File: config.mk
export PLATFORM = asap7
export DESIGN_NAME = minimicro_fetch_unit
export DESIGN_NICKNAME = d
export VERILOG_FILES = /design/src/rtl/minimicro_fetch_unit.sv
export SDC_FILE = /design/constraint.sdc
export NUM_CORES = 1
export LEC_CHECK = 0
export BUFFER_PORTS_ARGS = -buffer_cell BUFx4_ASAP7_75t_R
export CORE_MARGIN = 1.2
export CORE_UTILIZATION = 45
export CORNER = TC
export CTS_BUF_LIST = BUFx8_ASAP7_75t_R
export DETAILED_ROUTE_END_ITERATION = 7
export GPL_TIMING_DRIVEN = 0
export HOLD_SLACK_MARGIN = 3.0
export PLACE_DENSITY_LB_ADDON = 0.12
export SLEW_MARGIN = 15
export SYNTH_ARGS = -nofsm -noshare
export SYNTH_HDL_FRONTEND = slang
export SYNTH_SLANG_ARGS = --single-unit
File: constraint.sdc
# times in ps, capacitances in fF
create_clock -name clk -period 575 [get_ports clk]
set_clock_uncertainty 5 [all_clocks]
set_input_delay 28.75 -clock clk [delete_from_list [all_inputs] [get_ports clk]]
set_output_delay 28.75 -clock clk [all_outputs]
set_load 1 [all_outputs]
File: src/rtl/minimicro_fetch_unit.sv
// Instruction-fetch front end: PC generator, credit-limited memory requests and a prefetch FIFO to decode.
// Branch redirects flush the FIFO and silently drop responses still in flight for the old path.
module minimicro_fetch_unit #(
  parameter int PC_WIDTH    = 8,
  parameter int INSTR_WIDTH = 16,
  parameter int FIFO_DEPTH  = 4,
  parameter int RESET_PC    = 0,
  parameter int PC_STEP     = 1
) (
  input  logic                             clk,
  input  logic                             rst,
  output logic                             imem_req,
  output logic [PC_WIDTH-1:0]              imem_addr,
  input  logic                             imem_gnt,
  input  logic                             imem_rvalid,
  input  logic [INSTR_WIDTH-1:0]           imem_rdata,
  input  logic                             branch_valid,
  input  logic [PC_WIDTH-1:0]              branch_target,
  output logic                             instr_valid,
  input  logic                             instr_ready,
  output logic [INSTR_WIDTH-1:0]           instr_data,
  output logic [PC_WIDTH-1:0]              instr_pc,
  output logic [$clog2(FIFO_DEPTH+1)-1:0]  fifo_count,
  output logic                             proto_err
);
  localparam int CW = $clog2(FIFO_DEPTH + 1);
  localparam int AW = $clog2(FIFO_DEPTH);
  localparam logic [1:0] S_BOOT  = 2'd0;
  localparam logic [1:0] S_RUN   = 2'd1;
  localparam logic [1:0] S_DRAIN = 2'd2;
  localparam logic [PC_WIDTH-1:0] STEP = PC_WIDTH'(PC_STEP);

  logic [1:0]             state;
  logic [PC_WIDTH-1:0]    fetch_pc;
  logic [PC_WIDTH-1:0]    resp_pc;
  logic [CW-1:0]          outstanding;
  logic [CW-1:0]          outstanding_next;
  logic [CW-1:0]          discard;
  logic [CW-1:0]          discard_next;
  logic [AW-1:0]          rd_ptr;
  logic [AW-1:0]          wr_ptr;
  logic [INSTR_WIDTH-1:0] mem_data [FIFO_DEPTH];
  logic [PC_WIDTH-1:0]    mem_pc   [FIFO_DEPTH];
  logic                   credit_ok;
  logic                   grant;
  logic                   resp_ok;
  logic                   push;
  logic                   pop;

  assign imem_addr   = fetch_pc;
  assign instr_valid = (fifo_count != '0) && !branch_valid;
  assign instr_data  = mem_data[rd_ptr];
  assign instr_pc    = mem_pc[rd_ptr];

  // Outstanding requests reserve FIFO slots, so a response always has room to land.
  always_comb begin
    credit_ok        = ({1'b0, fifo_count} + {1'b0, outstanding}) < (CW+1)'(FIFO_DEPTH);
    imem_req         = (state != S_BOOT) && !branch_valid && credit_ok;
    grant            = imem_req && imem_gnt;
    resp_ok          = imem_rvalid && (outstanding != '0);
    push             = resp_ok && !branch_valid && (discard == '0);
    pop              = instr_valid && instr_ready;
    outstanding_next = outstanding + CW'(grant) - CW'(resp_ok);
    discard_next     = discard;
    if (branch_valid)
      discard_next = outstanding_next;
    else if (resp_ok && (discard != '0))
      discard_next = discard - CW'(1);
  end

  always_ff @(posedge clk or posedge rst) begin
    if (rst) begin
      state       <= S_BOOT;
      fetch_pc    <= PC_WIDTH'(RESET_PC);
      resp_pc     <= PC_WIDTH'(RESET_PC);
      outstanding <= '0;
      discard     <= '0;
      rd_ptr      <= '0;
      wr_ptr      <= '0;
      fifo_count  <= '0;
      proto_err   <= 1'b0;
    end else begin
      outstanding <= outstanding_next;
      discard     <= discard_next;
      if (imem_rvalid && (outstanding == '0))
        proto_err <= 1'b1;
      if (branch_valid) begin
        fetch_pc   <= branch_target;
        resp_pc    <= branch_target;
        rd_ptr     <= '0;
        wr_ptr     <= '0;
        fifo_count <= '0;
        state      <= (outstanding_next != '0) ? S_DRAIN : S_RUN;
      end else begin
        if (grant)
          fetch_pc <= fetch_pc + STEP;
        if (push) begin
          wr_ptr  <= wr_ptr + AW'(1);
          resp_pc <= resp_pc + STEP;
        end
        if (pop)
          rd_ptr <= rd_ptr + AW'(1);
        fifo_count <= fifo_count + CW'(push) - CW'(pop);
        if (state == S_DRAIN) begin
          if (discard_next == '0)
            state <= S_RUN;
        end else begin
          state <= S_RUN;
        end
      end
    end
  end

  always_ff @(posedge clk) begin
    if (push) begin
      mem_data[wr_ptr] <= imem_rdata;
      mem_pc[wr_ptr]   <= resp_pc;
    end
  end

endmodule
Word-level counts from Yosys, hierarchy flattened
Memories as Yosys holds them, arrays and structs flattened. Index checks and enable logic that the tools add are counted.

Add/subtract/negate cells: 10. $mul: 0. Divide/modulo/power cells: 0. Magnitude comparators: 1. Equality and inequality tests: 2. Shift-type cells: 0. Muxes and demuxes: 17. Bitwise logic cells: 0. Reductions and logical operators: 22.

Operators with widths (number): $mux 8 (4); $add 8x1->8 const B (2); $mux 2 (8); $reduce_bool 3->1 (4); $logic_and 1x1->1 (10); $logic_not 3->1 (3); $mux 3 (3); $reduce_bool 2->1 (4); $add 3x1->3 (2); $sub 3x1->3 (2); $add 2x1->2 const B (2); $add 3x3->4 (1); $lt 4x3->1 const B (1); $ne 3x2->1 const B (1); $sub 3x1->3 const B (1); $eq 2x2->1 const B (1); $mux 1 (2); $logic_not 1->1 (1).

Flip-flop bits (word level): 32. Bits in latches: 0. RAM bits: 96. ROM bits: 0. Bits of input ports: 30. Output and inout port bits: 38. Word-level logic and storage cells: 63. Memories: 2.

Memory list: mem_data (depth 4, bits a word 16, read ports 1, clocked after Yosys merged registers in 0, write ports 1, line 42) `logic [INSTR_WIDTH-1:0] mem_data [FIFO_DEPTH];`; mem_pc (depth 4, bits a word 8, read ports 1, clocked after Yosys merged registers in 0, write ports 1, line 43) `logic [PC_WIDTH-1:0] mem_pc [FIFO_DEPTH];`.

Logic depth before layout (Yosys ltp)
Gate-level depths: netlist of the first run.

Depth in word-level cells: 11. Mapped depth: 12. Depth with buffers taken out: 11.

Least setup slack after synthesis of the first run
OpenSTA, ideal clock, no wires.

Path type: register to register. From: register outstanding[1]. To: register state[0]. Data arrival time: 425.2 ps. Slack: 125.8 ps. Stages on the path, launching flop included: 13. Cell sequence: DFFASRHQNx1 -> BUFx6f -> AOI211x1 -> OR5x1 -> OA21x2 -> BUFx2 -> OAI21x1 -> FAx1 -> INVx1 -> OA211x2 -> AND3x1 -> AND2x2 -> OA31x2.

Longest elaborated chain between the ends: 9. Elaborated cells between the ends (all ways): 16. Those cells by class: add/sub: 3; order compare: 1; eq/ne: 1; mux: 4; reduce/logical: 7.

Ends and longest elaborated chain: start: declaration (line 36) `logic [CW-1:0] outstanding;`; start signal: assignment (line 83) `outstanding <= outstanding_next;`; $add 3x3->4 (line 57) `credit_ok = ({1'b0, fifo_count} + {1'b0, outstanding}) < (CW+1)'(FIFO_DEPTH);`; $lt 4x3->1 (line 57); $logic_and 1x1->1 (line 58) `imem_req = (state != S_BOOT) && !branch_valid && credit_ok;`; $logic_and 1x1->1 (line 59) `grant = imem_req && imem_gnt;`; $add 3x1->3 (line 63) `outstanding_next = outstanding + CW'(grant) - CW'(resp_ok);`; $sub 3x1->3 (*) (line 63); via outstanding_next[1] (line 37) `logic [CW-1:0] outstanding_next;`; $mux 3 / $reduce_bool 3->1 (equally long branches) (line 65, 93); $logic_not 3->1 / $mux 2 (equally long branches) (line 105, 93); $ne 3x2->1 (no line) / $mux 2 (equally long branches); end signal: assignment (line 93) `state <= (outstanding_next != '0) ? S_DRAIN : S_RUN;`; end: declaration (line 33) `logic [1:0] state;`.

The timed path passes the listed nets; every way through them passes the cells marked *. A chain may end at the register's enable or synchronous reset.

Final worst setup path of the first run
Ends and elaborated chain as after synthesis.

==> results.cfg, run 1 <==
[setup_path]
path_max_fanout = 7
worst_setup_path_endpoint = state[0]
timing_worst_setup_path_type = reg2reg
destination_of_the_worst_register_to_register_timing_path = state[0]
worst-r2r-cell-count = 12
critical_path.reg2reg.startpoint = outstanding[1]
setup.worst_path.end_class = flip-flop
reg2reg_slack_ps = 82
crit_path_start_kind = flip-flop
crit_required_ps = 613
data_arrival_time_at_the_worst_slack_endpoint_ps = 531
critPathLaunch = outstanding[1]

[power]
power.switching_fraction_pct = 32.4
sequential_power_share_pct = 37.5
internal_power_mw = 0.725
power.clock.fraction_pct = 20.2
power.net_switching_mw = 0.347
vdd.ir_drop.worst_mv = 2.27
leakage_nw = 100
combinationalPowerShare_pct = 42.2
cellPowerDensity_nw_per_um2 = 9830

[floorplan]
start_util_pct = 46.0
io_pins = 68
std_cell_rows = 52
dieHeight_um = 16.7
die_area_um2 = 279
placeable_core_region_um2 = 200
dieWidth_um = 16.7

[yosys]
ys_seq_area_share_pct = 43.6
yosys.cell_types.count = 38
synth_flop_cell = DFFHQNx1_ASAP7_75t_R
yosys_warn_count = 1
synthArstFlopShare_pct = 25.0
synth_cells = 717
postSynthAreaPerCell_um2 = 0.128
synth_area_um2 = 92.1
number_of_flip_flops_and_latches_in_the_synthesized_netlist = 128

[route]
vias = 6720
m4_wirelength_um = 163
m3WireLength_um = 959
route.antenna.remaining_nets = 0
drt_iter0_drc = 136
drt_drc_violations_left = 0
totalWireLength_um = 2020
wl_per_cell_um = 2.08
drt-vias-per-instance = 6.91
wl_m2_um = 829
detail_route.first_pass.iterations = 4

[grt]
grt_first_pass_wirelength_um = 3170
grt_usage_pct = 8.83
grt_max_degree = 17
globalRoute.busiestLayer = M2
grt_overflow_total = 0
gr_util_m4_pct = 2.14
first_global_vias = 6422
m2_usage_pct = 20.9
grt.m3_usage_pct = 17.3

[layout]
finalNetCount = 887
seq_area_um2 = 40.1
final_cell_count_no_fill = 972
flow.area_growth_from_synthesis_pct = 18.4
fraction_of_final_layout_cells_sized_beyond_drive_strength_1_pct = 33.4
antennaDiodeCount = 0
multi_input_area_um2 = 43.7
num-fill-cells = 1081
fin_area_um2 = 109

[sta]
timing.final.hold_violations = 0
finalMaxSlewViolations = 0
min_period_over_period_pct = 85.7
max_slew.worst_pin.slew_ps = 120
finalSetupViolCount = 0
final_critical_path_required_period_ps = 493
max_freq_ghz = 2.03
rsz0062_at_grt = no
worst_slew_margin_rel_pct = 62.4
finalSetupTns_ps = 0

[place]
place_inst = 920
routabilityCongestion = 0.584
placement.cell_area_um2 = 103
buffer_ports.inserted = 66
hpwl_um = 1470

[run_status]
outcome = finished, final reports clean

[cts]
cts.clk_slew.worst_paths_ps = 16
cts_max_level = 4
clk-insertion-delay-late_ps = 63
clock-sinks = 128
tritoncts_clock_tree = built
clock_tree.buffer_depth = 2
cts-root-buf = BUFx8_ASAP7_75t_R
cts_bufs_inserted = 17
cts.repair.resized = 0

[job]
max_cap_violations = 0

[hold_path]
hold_class = in2reg
[layout make-up]
cell class | instances | area share (%)
multi-input cells | 453 | 40.1
flip-flops and latches | 128 | 36.8
repair buffers | 88 | 7.78
plain buffers | 43 | 3.81
inverters | 92 | 3.72
clock buffers | 18 | 2.89
well taps | 104 | 2.78
tie cells | 32 | 1.28
clock inverters | 14 | 0.869
[cell usage in the layout, fill, tap and decap left out, drive strengths merged, types with 9 or more instances in the layout]
cell	netlist	routed
AND2	44	44
AND3	9	9
AO21	147	147
AO32	12	12
BUF	43	149
DFFASRHQN	32	32
DFFHQN	96	96
INV	92	106
NAND2	63	63
NOR2	61	61
OA21	39	39
OA211	27	27
OR3	11	11
TIEHI	1	32
[registers in the layout, indices dropped and copies added, names as in the netlist]
name	flops
discard	3
fifo_count	3
imem_addr	8
mem_data	64
mem_pc	32
outstanding	3
proto_err	1
rd_ptr	2
resp_pc	8
state	2
wr_ptr	2
[critical path, stage by stage (launching register included)]
cell and delay, ps:
DFFASRHQNx1_ASAP7_75t_R 59, BUFx6f_ASAP7_75t_R 24, AOI211x1_ASAP7_75t_R 18, OR5x1_ASAP7_75t_R 58, OA21x2_ASAP7_75t_R 31, BUFx2_ASAP7_75t_R 28, OAI21x1_ASAP7_75t_R 20, FAx1_ASAP7_75t_R 81
INVx1_ASAP7_75t_R 36, OA211x2_ASAP7_75t_R 33, AND3x1_ASAP7_75t_R 29, AND2x2_ASAP7_75t_R 23, OA31x2_ASAP7_75t_R 26
[kinds of logic after synthesis]
group                    share of synthesized area, %
other                                          0.0475
flip-flops                                       43.6
AND/OR/NAND/NOR                                  20.8
buffers and inverters                            8.92
AO/OA/AOI/OAI                                    25.2
XOR/XNOR                                        0.871
adder cells (fa/ha/maj)                         0.586
[stage by stage]
| stage | util [%] | power, mW | hold slack [ps] | setup slack [ps] |
|---|---|---|---|---|
| floorplan | - | 0.725 | 31.7 | 126 |
| global placement | 51.6 | 0.856 | 59.2 | 91.2 |
| detailed placement | 51.7 | 0.862 | 59.3 | 88.5 |
| CTS | 54.5 | 1.08 | 4.33 | 82.9 |
| global route | 54.5 | 1.11 | 3.58 | 65.3 |
| finish | 54.5 | 1.07 | 6.66 | 82.0 |
[synthesized netlist by cell type (2+ instances only)]
cell | count | area, um2
AND2x2_ASAP7_75t_R | 43 | 3.76
AND3x1_ASAP7_75t_R | 7 | 0.612
AND3x4_ASAP7_75t_R | 2 | 0.408
AND4x1_ASAP7_75t_R | 3 | 0.306
AND5x1_ASAP7_75t_R | 2 | 0.233
AO21x1_ASAP7_75t_R | 147 | 12.9
AO221x1_ASAP7_75t_R | 2 | 0.292
AO32x1_ASAP7_75t_R | 12 | 1.40
BUFx12f_ASAP7_75t_R | 2 | 0.525
BUFx2_ASAP7_75t_R | 25 | 1.82
BUFx3_ASAP7_75t_R | 9 | 0.787
BUFx6f_ASAP7_75t_R | 7 | 1.02
DFFASRHQNx1_ASAP7_75t_R | 32 | 12.1
DFFHQNx1_ASAP7_75t_R | 96 | 28.0
FAx1_ASAP7_75t_R | 2 | 0.408
INVx1_ASAP7_75t_R | 91 | 3.98
NAND2x1_ASAP7_75t_R | 63 | 5.51
NOR2x1_ASAP7_75t_R | 61 | 5.34
NOR3x1_ASAP7_75t_R | 2 | 0.321
OA211x2_ASAP7_75t_R | 27 | 3.15
OA21x2_ASAP7_75t_R | 39 | 3.98
OA31x2_ASAP7_75t_R | 2 | 0.437
OAI21x1_ASAP7_75t_R | 2 | 0.233
OR2x2_ASAP7_75t_R | 7 | 0.612
OR3x1_ASAP7_75t_R | 11 | 0.962
OR4x1_ASAP7_75t_R | 3 | 0.306
OR5x1_ASAP7_75t_R | 3 | 0.350
XNOR2x2_ASAP7_75t_R | 5 | 0.802
[routing by layer]
layer / vias up / share of wire (%)
M1: 2615 / -
M6: 0 / 0
M5: 0 / 3.2
M2: 3647 / 41
M3: 388 / 48
M7: - / 0
M4: 70 / 8.1
[power groups by stage]
| stage | registers (mW) | logic (mW) | clock network [mW] |
|---|---|---|---|
| 2_1_floorplan | 0.405 | 0.321 | 0 |
| 3_3_place_gp | 0.409 | 0.447 | 0 |
| 3_5_place_dp | 0.410 | 0.452 | 0 |
| 4_1_cts | 0.402 | 0.455 | 0.220 |
| 5_1_grt | 0.406 | 0.476 | 0.228 |
| 6_report | 0.402 | 0.453 | 0.217 |
[worst min-delay path by stage]
stage	start	endpoint	slack [ps]	cells after the start
global placement	imem_rdata[4]	mem_data[1][4]	59	2
global route	branch_valid	imem_addr[5]	4	3
floorplan	imem_rvalid	proto_err	32	1
detailed placement	imem_rdata[13]	mem_data[1][13]	59	2
finish	branch_target[6]	imem_addr[6]	7	3
CTS	branch_target[6]	imem_addr[6]	4	3
[what timing repair did]
item,CTS,global route
hold buffers,20,0
hold endpoints to repair,47,0
setup buffers,0,0
No activity file was read; power rests on OpenSTA's default activity.
==> run 2, diff against run 1 <==
--- a/config.mk
+++ b/config.mk
@@ -14,6 +14,7 @@
 export GPL_TIMING_DRIVEN = 0
 export HOLD_SLACK_MARGIN = 3.0
 export PLACE_DENSITY_LB_ADDON = 0.12
+export RECOVER_POWER = 50
 export SLEW_MARGIN = 15
 export SYNTH_ARGS = -nofsm -noshare
 export SYNTH_HDL_FRONTEND = slang
==> run 2 against run 1 <==
Net effect: sequential power barely moved; critical path depth unchanged; cell area down 1.1%; sequential share of layout area rose by 0.40 points; total power down 0.59%; routed wire length up 0.30%; clock power about the same; first-iteration DRC count shrank 5.1%; critical path type unchanged.
==> results.cfg, run 2 (same netlist as run 1, synthesis figures left out) <==
[route]
vias = 6749
detail_route.first_pass.iterations = 4
totalWireLength_um = 2020
drt-vias-per-instance = 6.94
wl_per_cell_um = 2.08
route.antenna.remaining_nets = 0
drt_iter0_drc = 129
drt_drc_violations_left = 0

[floorplan]
start_util_pct = 46.0
dieWidth_um = 16.7
io_pins = 68
std_cell_rows = 52
dieHeight_um = 16.7
placeable_core_region_um2 = 200
die_area_um2 = 279

[place]
placement.cell_area_um2 = 103
pre_cts_slack_ps = 88.5
hpwl_um = 1470
buffer_ports.inserted = 66
routabilityCongestion = 0.584

[sta]
worst_slew_margin_rel_pct = 66.2
rsz0062_at_grt = no
postLayoutSetupSlackWorst_ps = 74.6
min_period_over_period_pct = 87.0
timing.final.hold_violations = 0
finalSetupViolCount = 0
max_freq_ghz = 2.00
max_slew.worst_pin.slew_ps = 108
finalMaxSlewViolations = 0
finalSetupTns_ps = 0
final_critical_path_required_period_ps = 500

[cts]
clock-sinks = 128
cts-root-buf = BUFx8_ASAP7_75t_R
clk-insertion-delay-late_ps = 62
clock_tree.buffer_depth = 2
tritoncts_clock_tree = built
cts_bufs_inserted = 17
cts.clk_slew.worst_paths_ps = 16
cts_max_level = 4

[layout]
layout.cells.most_common = AO21x1_ASAP7_75t_R
top_register = mem_data
largestRegisters = mem_data (64), mem_pc (32)
flow.area_growth_from_synthesis_pct = 17.2
fraction_of_final_layout_cells_sized_beyond_drive_strength_1_pct = 33.1
finalNetCount = 887
layout_common_cells = AO21x1_ASAP7_75t_R (147), INVx1_ASAP7_75t_R (96), DFFHQNx1_ASAP7_75t_R (96)
num-fill-cells = 1090
antennaDiodeCount = 0
fin_area_um2 = 108
largest_register_ff_count = 64

[setup_path]
critical_path.reg2reg.startpoint = outstanding[1]
crit_required_ps = 613
timing_worst_setup_path_type = reg2reg
crit_path_start_kind = flip-flop
data_arrival_time_at_the_worst_slack_endpoint_ps = 538
path_max_fanout = 7
critPathLaunch = outstanding[1]
worst-r2r-cell-count = 12
setup.worst_path.end_class = flip-flop

[grt]
grt_usage_pct = 8.83
first_global_vias = 6422
grt_max_degree = 17
grt_overflow_total = 0
grt_first_pass_wirelength_um = 3170

[hold_path]
timing.hold.worst_path_depth = 3
hold_class = in2reg
worstHoldStart = branch_valid

[power]
leakage_nw = 97.2
cellPowerDensity_nw_per_um2 = 9880
vdd.ir_drop.worst_mv = 2.27

[job]
max_cap_violations = 0

[run_status]
outcome = finished, final reports clean
[run 2: changes by cell type in the layout (fill, tap and decap cells not counted), moves of 2 or more]
| cell | change |
|---|---|
| BUFx2_ASAP7_75t_R | +10 |
| BUFx6f_ASAP7_75t_R | -6 |
| BUFx12f_ASAP7_75t_R | -2 |
| BUFx3_ASAP7_75t_R | -2 |
[run 2: worst max-delay path: stages (launching register included)]
cell and delay, ps:
DFFASRHQNx1_ASAP7_75t_R 54, BUFx2_ASAP7_75t_R 31, AOI211x1_ASAP7_75t_R 22, OR5x1_ASAP7_75t_R 53
INVx1_ASAP7_75t_R 28, AND3x1_ASAP7_75t_R 41, OAI21x1_ASAP7_75t_R 16, FAx1_ASAP7_75t_R 81
INVx1_ASAP7_75t_R 36, OA211x2_ASAP7_75t_R 33, AND3x1_ASAP7_75t_R 29, AND2x2_ASAP7_75t_R 23
OA31x2_ASAP7_75t_R 26
[run 2: repair_timing]
item                       4_1_cts  5_1_grt
hold buffers                    20        0
setup buffers                    0        0
resized for setup                0        0
setup endpoints to repair        0        0
hold endpoints to repair        47        0
[run 2: stage by stage]
| step | power, mW | util (%) | instances | hold WS, ps |
|---|---|---|---|---|
| 5_1_grt | 1.10 | 53.9 | 972 | 3.58 |
| 2_1_floorplan | 0.725 | - | 748 | 31.7 |
| 3_5_place_dp | 0.862 | 51.7 | 920 | 59.3 |
| 6_report | 1.07 | 53.9 | 972 | 6.28 |
| 4_1_cts | 1.08 | 54.5 | 972 | 4.33 |
| 3_3_place_gp | 0.856 | 51.6 | 918 | 59.2 |
[run 2: path summary, 6_finish.rpt]
check | slack (ps) | endpoint
setup / recovery | 75 | state[0]
hold / removal | 6 | rd_ptr[0]
setup reg to reg | 75 | state[0]
hold reg to reg | 60 | mem_data[3][10]
max in group asynchronous | 468 | discard[0]
min in group asynchronous | 10 | imem_addr[3]
[run 2: power breakdown]
part | switching [mW] | total, mW | leakage [nW] | internal (mW)
clock network | 0.103 | 0.217 | 5.24 | 0.114
registers | 0.0424 | 0.401 | 26.6 | 0.359
logic | 0.198 | 0.447 | 65.3 | 0.249
[run 2: cell type report]
type	instances	area, um2	area share (%)
Clock inverter	14	0.948	0.879
Multi-Input combinational cell	453	43.4	40.2
Tap cell	104	3.03	2.81
Clock buffer	18	3.15	2.92
Inverter	92	4.02	3.73
Buffer	43	3.46	3.20
Timing Repair Buffer	88	8.34	7.73
Sequential cell	128	40.1	37.2
Tie cell	32	1.40	1.30
[run 2: per-layer routing]
metal	routed length [um]	vias to the layer above	global-route usage, %	part of all wire [%]
M7	0	-	0	0
M6	0	0	0	0
M5	64	0	2.70	3.2
M4	164	69	2.14	8.1
M3	963	408	17.3	48
M2	830	3656	20.9	41
M1	-	2616	-	-
==> run 3, diff against run 2 <==
--- a/config.mk
+++ b/config.mk
@@ -15,7 +15,9 @@
 export HOLD_SLACK_MARGIN = 3.0
 export PLACE_DENSITY_LB_ADDON = 0.12
 export RECOVER_POWER = 50
+export REMOVE_ABC_BUFFERS = 1
 export SLEW_MARGIN = 15
 export SYNTH_ARGS = -nofsm -noshare
 export SYNTH_HDL_FRONTEND = slang
 export SYNTH_SLANG_ARGS = --single-unit
+export TNS_END_PERCENT = 20
==> constraint.sdc (replaced) <==
# times in ps, capacitances in fF
create_clock -name clk -period 575 [get_ports clk]
set_clock_uncertainty 5 [all_clocks]
set_input_delay 57.5 -clock clk [delete_from_list [all_inputs] [get_ports clk]]
set_output_delay 57.5 -clock clk [all_outputs]
set_load 1 [all_outputs]
==> run 3 against run 2 <==
Net effect: setup slack worse by 27 ps; clock-buffer cell count is 1 lower; first-iteration DRC count grew 4.7%; fmax down 5.1%; non-clock buffer count fell by 50; sequential cell count unchanged; via count down 6.7%; highest routed layer unchanged.
==> results.cfg, run 3 (same netlist as run 1, synthesis figures left out) <==
[run_status]
outcome = finished, final reports clean

[layout]
layout_common_cells = AO21x1_ASAP7_75t_R (147), DFFHQNx1_ASAP7_75t_R (96), INVx1_ASAP7_75t_R (91)
largestRegisters = mem_data (64), mem_pc (32)
top_register = mem_data
largest_register_ff_count = 64
fraction_of_final_layout_cells_sized_beyond_drive_strength_1_pct = 29.6
layout.cells.most_common = AO21x1_ASAP7_75t_R
finalNetCount = 837
antennaDiodeCount = 0
fin_area_um2 = 105
flow.area_growth_from_synthesis_pct = 14.6

[floorplan]
start_util_pct = 46.0
dieHeight_um = 16.7
dieWidth_um = 16.7
placeable_core_region_um2 = 200
io_pins = 68
die_area_um2 = 279
std_cell_rows = 52

[cts]
clock_tree.buffer_depth = 2
tritoncts_clock_tree = built
cts_setup_buffers = 0
cts_hold_buffers = 0
cts-root-buf = BUFx8_ASAP7_75t_R
clk-insertion-delay-late_ps = 64
clock-sinks = 128
cts_max_level = 4
cts.clk_slew.worst_paths_ps = 18
cts_bufs_inserted = 17

[power]
leakage_nw = 94.5
power.switching_fraction_pct = 32.7
power.net_switching_mw = 0.351
vdd.ir_drop.worst_mv = 2.64
combinationalPowerShare_pct = 40.3
power.clock.fraction_pct = 21.4
sequential_power_share_pct = 38.3
internal_power_mw = 0.721
cellPowerDensity_nw_per_um2 = 10200

[route]
detail_route.first_pass.iterations = 3
drt_drc_violations_left = 0
drt_iter0_drc = 135
route.antenna.remaining_nets = 0
totalWireLength_um = 1790
wl_per_cell_um = 1.94
m3WireLength_um = 903
vias = 6297
m4_wirelength_um = 119
drt-vias-per-instance = 6.83
wl_m2_um = 727

[setup_path]
worst-r2r-cell-count = 11
path_max_fanout = 9
path_depth = 11
cp_slowest_stage_delay_ps = 99
crit_chain = AOI211x1 -> OR5x1 -> INVx1 -> AND3x1 -> OAI21x1 -> FAx1 -> INVx1 -> OA211x2 -> AND3x1 -> AND2x2 -> OA31x2
timing_worst_setup_path_type = reg2reg
crit_path_start_kind = flip-flop
worst_path_dominant_cell_family = simple AND/OR/NAND/NOR gates
crit_required_ps = 614
setup.worst_path.end_class = flip-flop
crit_buf_inv = 2
crit_slowest_cell = DFFASRHQNx1_ASAP7_75t_R
data_arrival_time_at_the_worst_slack_endpoint_ps = 566

[sta]
max_slew.worst_pin.slew_ps = 304
timing.final.hold_violations = 0
max_freq_ghz = 1.90
finalMaxSlewViolations = 0
finalSetupTns_ps = 0
rsz0062_at_grt = no
min_period_over_period_pct = 91.7
worst_slew_margin_rel_pct = 5.11
finalSetupViolCount = 0
final_critical_path_required_period_ps = 527

[grt]
grt_usage_pct = 7.89
grt_first_pass_wirelength_um = 2880
first_global_vias = 6058
grt_max_degree = 33
grt_overflow_total = 0

[job]
max_cap_violations = 0

[place]
placement.cell_area_um2 = 101
routabilityCongestion = 0.533
buffer_ports.inserted = 67
hpwl_um = 1220

[hold_path]
hold_class = in2async
run 3: cell type report:
class	count	area (um2)
Clock buffer	17	2.97
Clock inverter	15	1.78
Fill cell	1045	94.7
Inverter	92	4.04
Multi-Input combinational cell	453	43.4
Sequential cell	128	40.1
Tap cell	104	3.03
Tie cell	32	1.40
Timing Repair Buffer	81	8.73
run 3: power groups by stage:
stage	Clock [mW]	Combinational, mW	Sequential, mW
detailed placement	0	0.436	0.418
global route	0.241	0.456	0.414
global placement	0	0.404	0.444
finish	0.230	0.432	0.410
CTS	0.232	0.438	0.410
floorplan	0	0.286	0.434
run 3: per-stage QoR:
step	setup slack [ps]	cells	hold slack, ps	power (mW)	util, %
2_1_floorplan	33.6	705	48.8	0.720	-
3_3_place_gp	-67.3	876	59.5	0.847	49.5
3_5_place_dp	45.1	888	59.5	0.855	50.4
4_1_cts	13.4	920	16.1	1.08	52.8
5_1_grt	29.6	922	13.2	1.11	52.7
6_report	47.5	922	14.3	1.07	52.7
run 3: worst reg2reg max path: stages (launching register included):
cell                     delay [ps]
DFFASRHQNx1_ASAP7_75t_R          99
AOI211x1_ASAP7_75t_R             26
OR5x1_ASAP7_75t_R                57
INVx1_ASAP7_75t_R                28
AND3x1_ASAP7_75t_R               40
OAI21x1_ASAP7_75t_R              17
FAx1_ASAP7_75t_R                 86
INVx1_ASAP7_75t_R                37
OA211x2_ASAP7_75t_R              34
AND3x1_ASAP7_75t_R               30
AND2x2_ASAP7_75t_R               24
OA31x2_ASAP7_75t_R               25
run 3: repair_timing:
action / in CTS / in global routing
endpoints found under the hold margin: 0 / 0
gates resized for setup: 0 / 1
setup endpoints to repair: 0 / 19
run 3: path summary, 6_finish.rpt:
kind                                    to  slack (ps)             from
hold reg to reg            mem_data[3][10]          60  mem_data[3][10]
hold / removal                imem_addr[5]          14              rst
max in group asynchronous        rd_ptr[0]         466              rst
min in group clk           mem_data[2][12]          21   imem_rdata[12]
setup / recovery                  state[0]          48   outstanding[0]
setup reg to reg                  state[0]          48   outstanding[0]
run 3: per-layer routing:
metal | vias up | share of wire [%] | track usage [%]
M7 | - | 0 | 0
M6 | 0 | 0 | 0
M5 | 0 | 2.2 | 2.02
M4 | 49 | 6.7 | 2.39
M3 | 294 | 50 | 16.4
M2 | 3439 | 41 | 17.5
M1 | 2515 | - | -
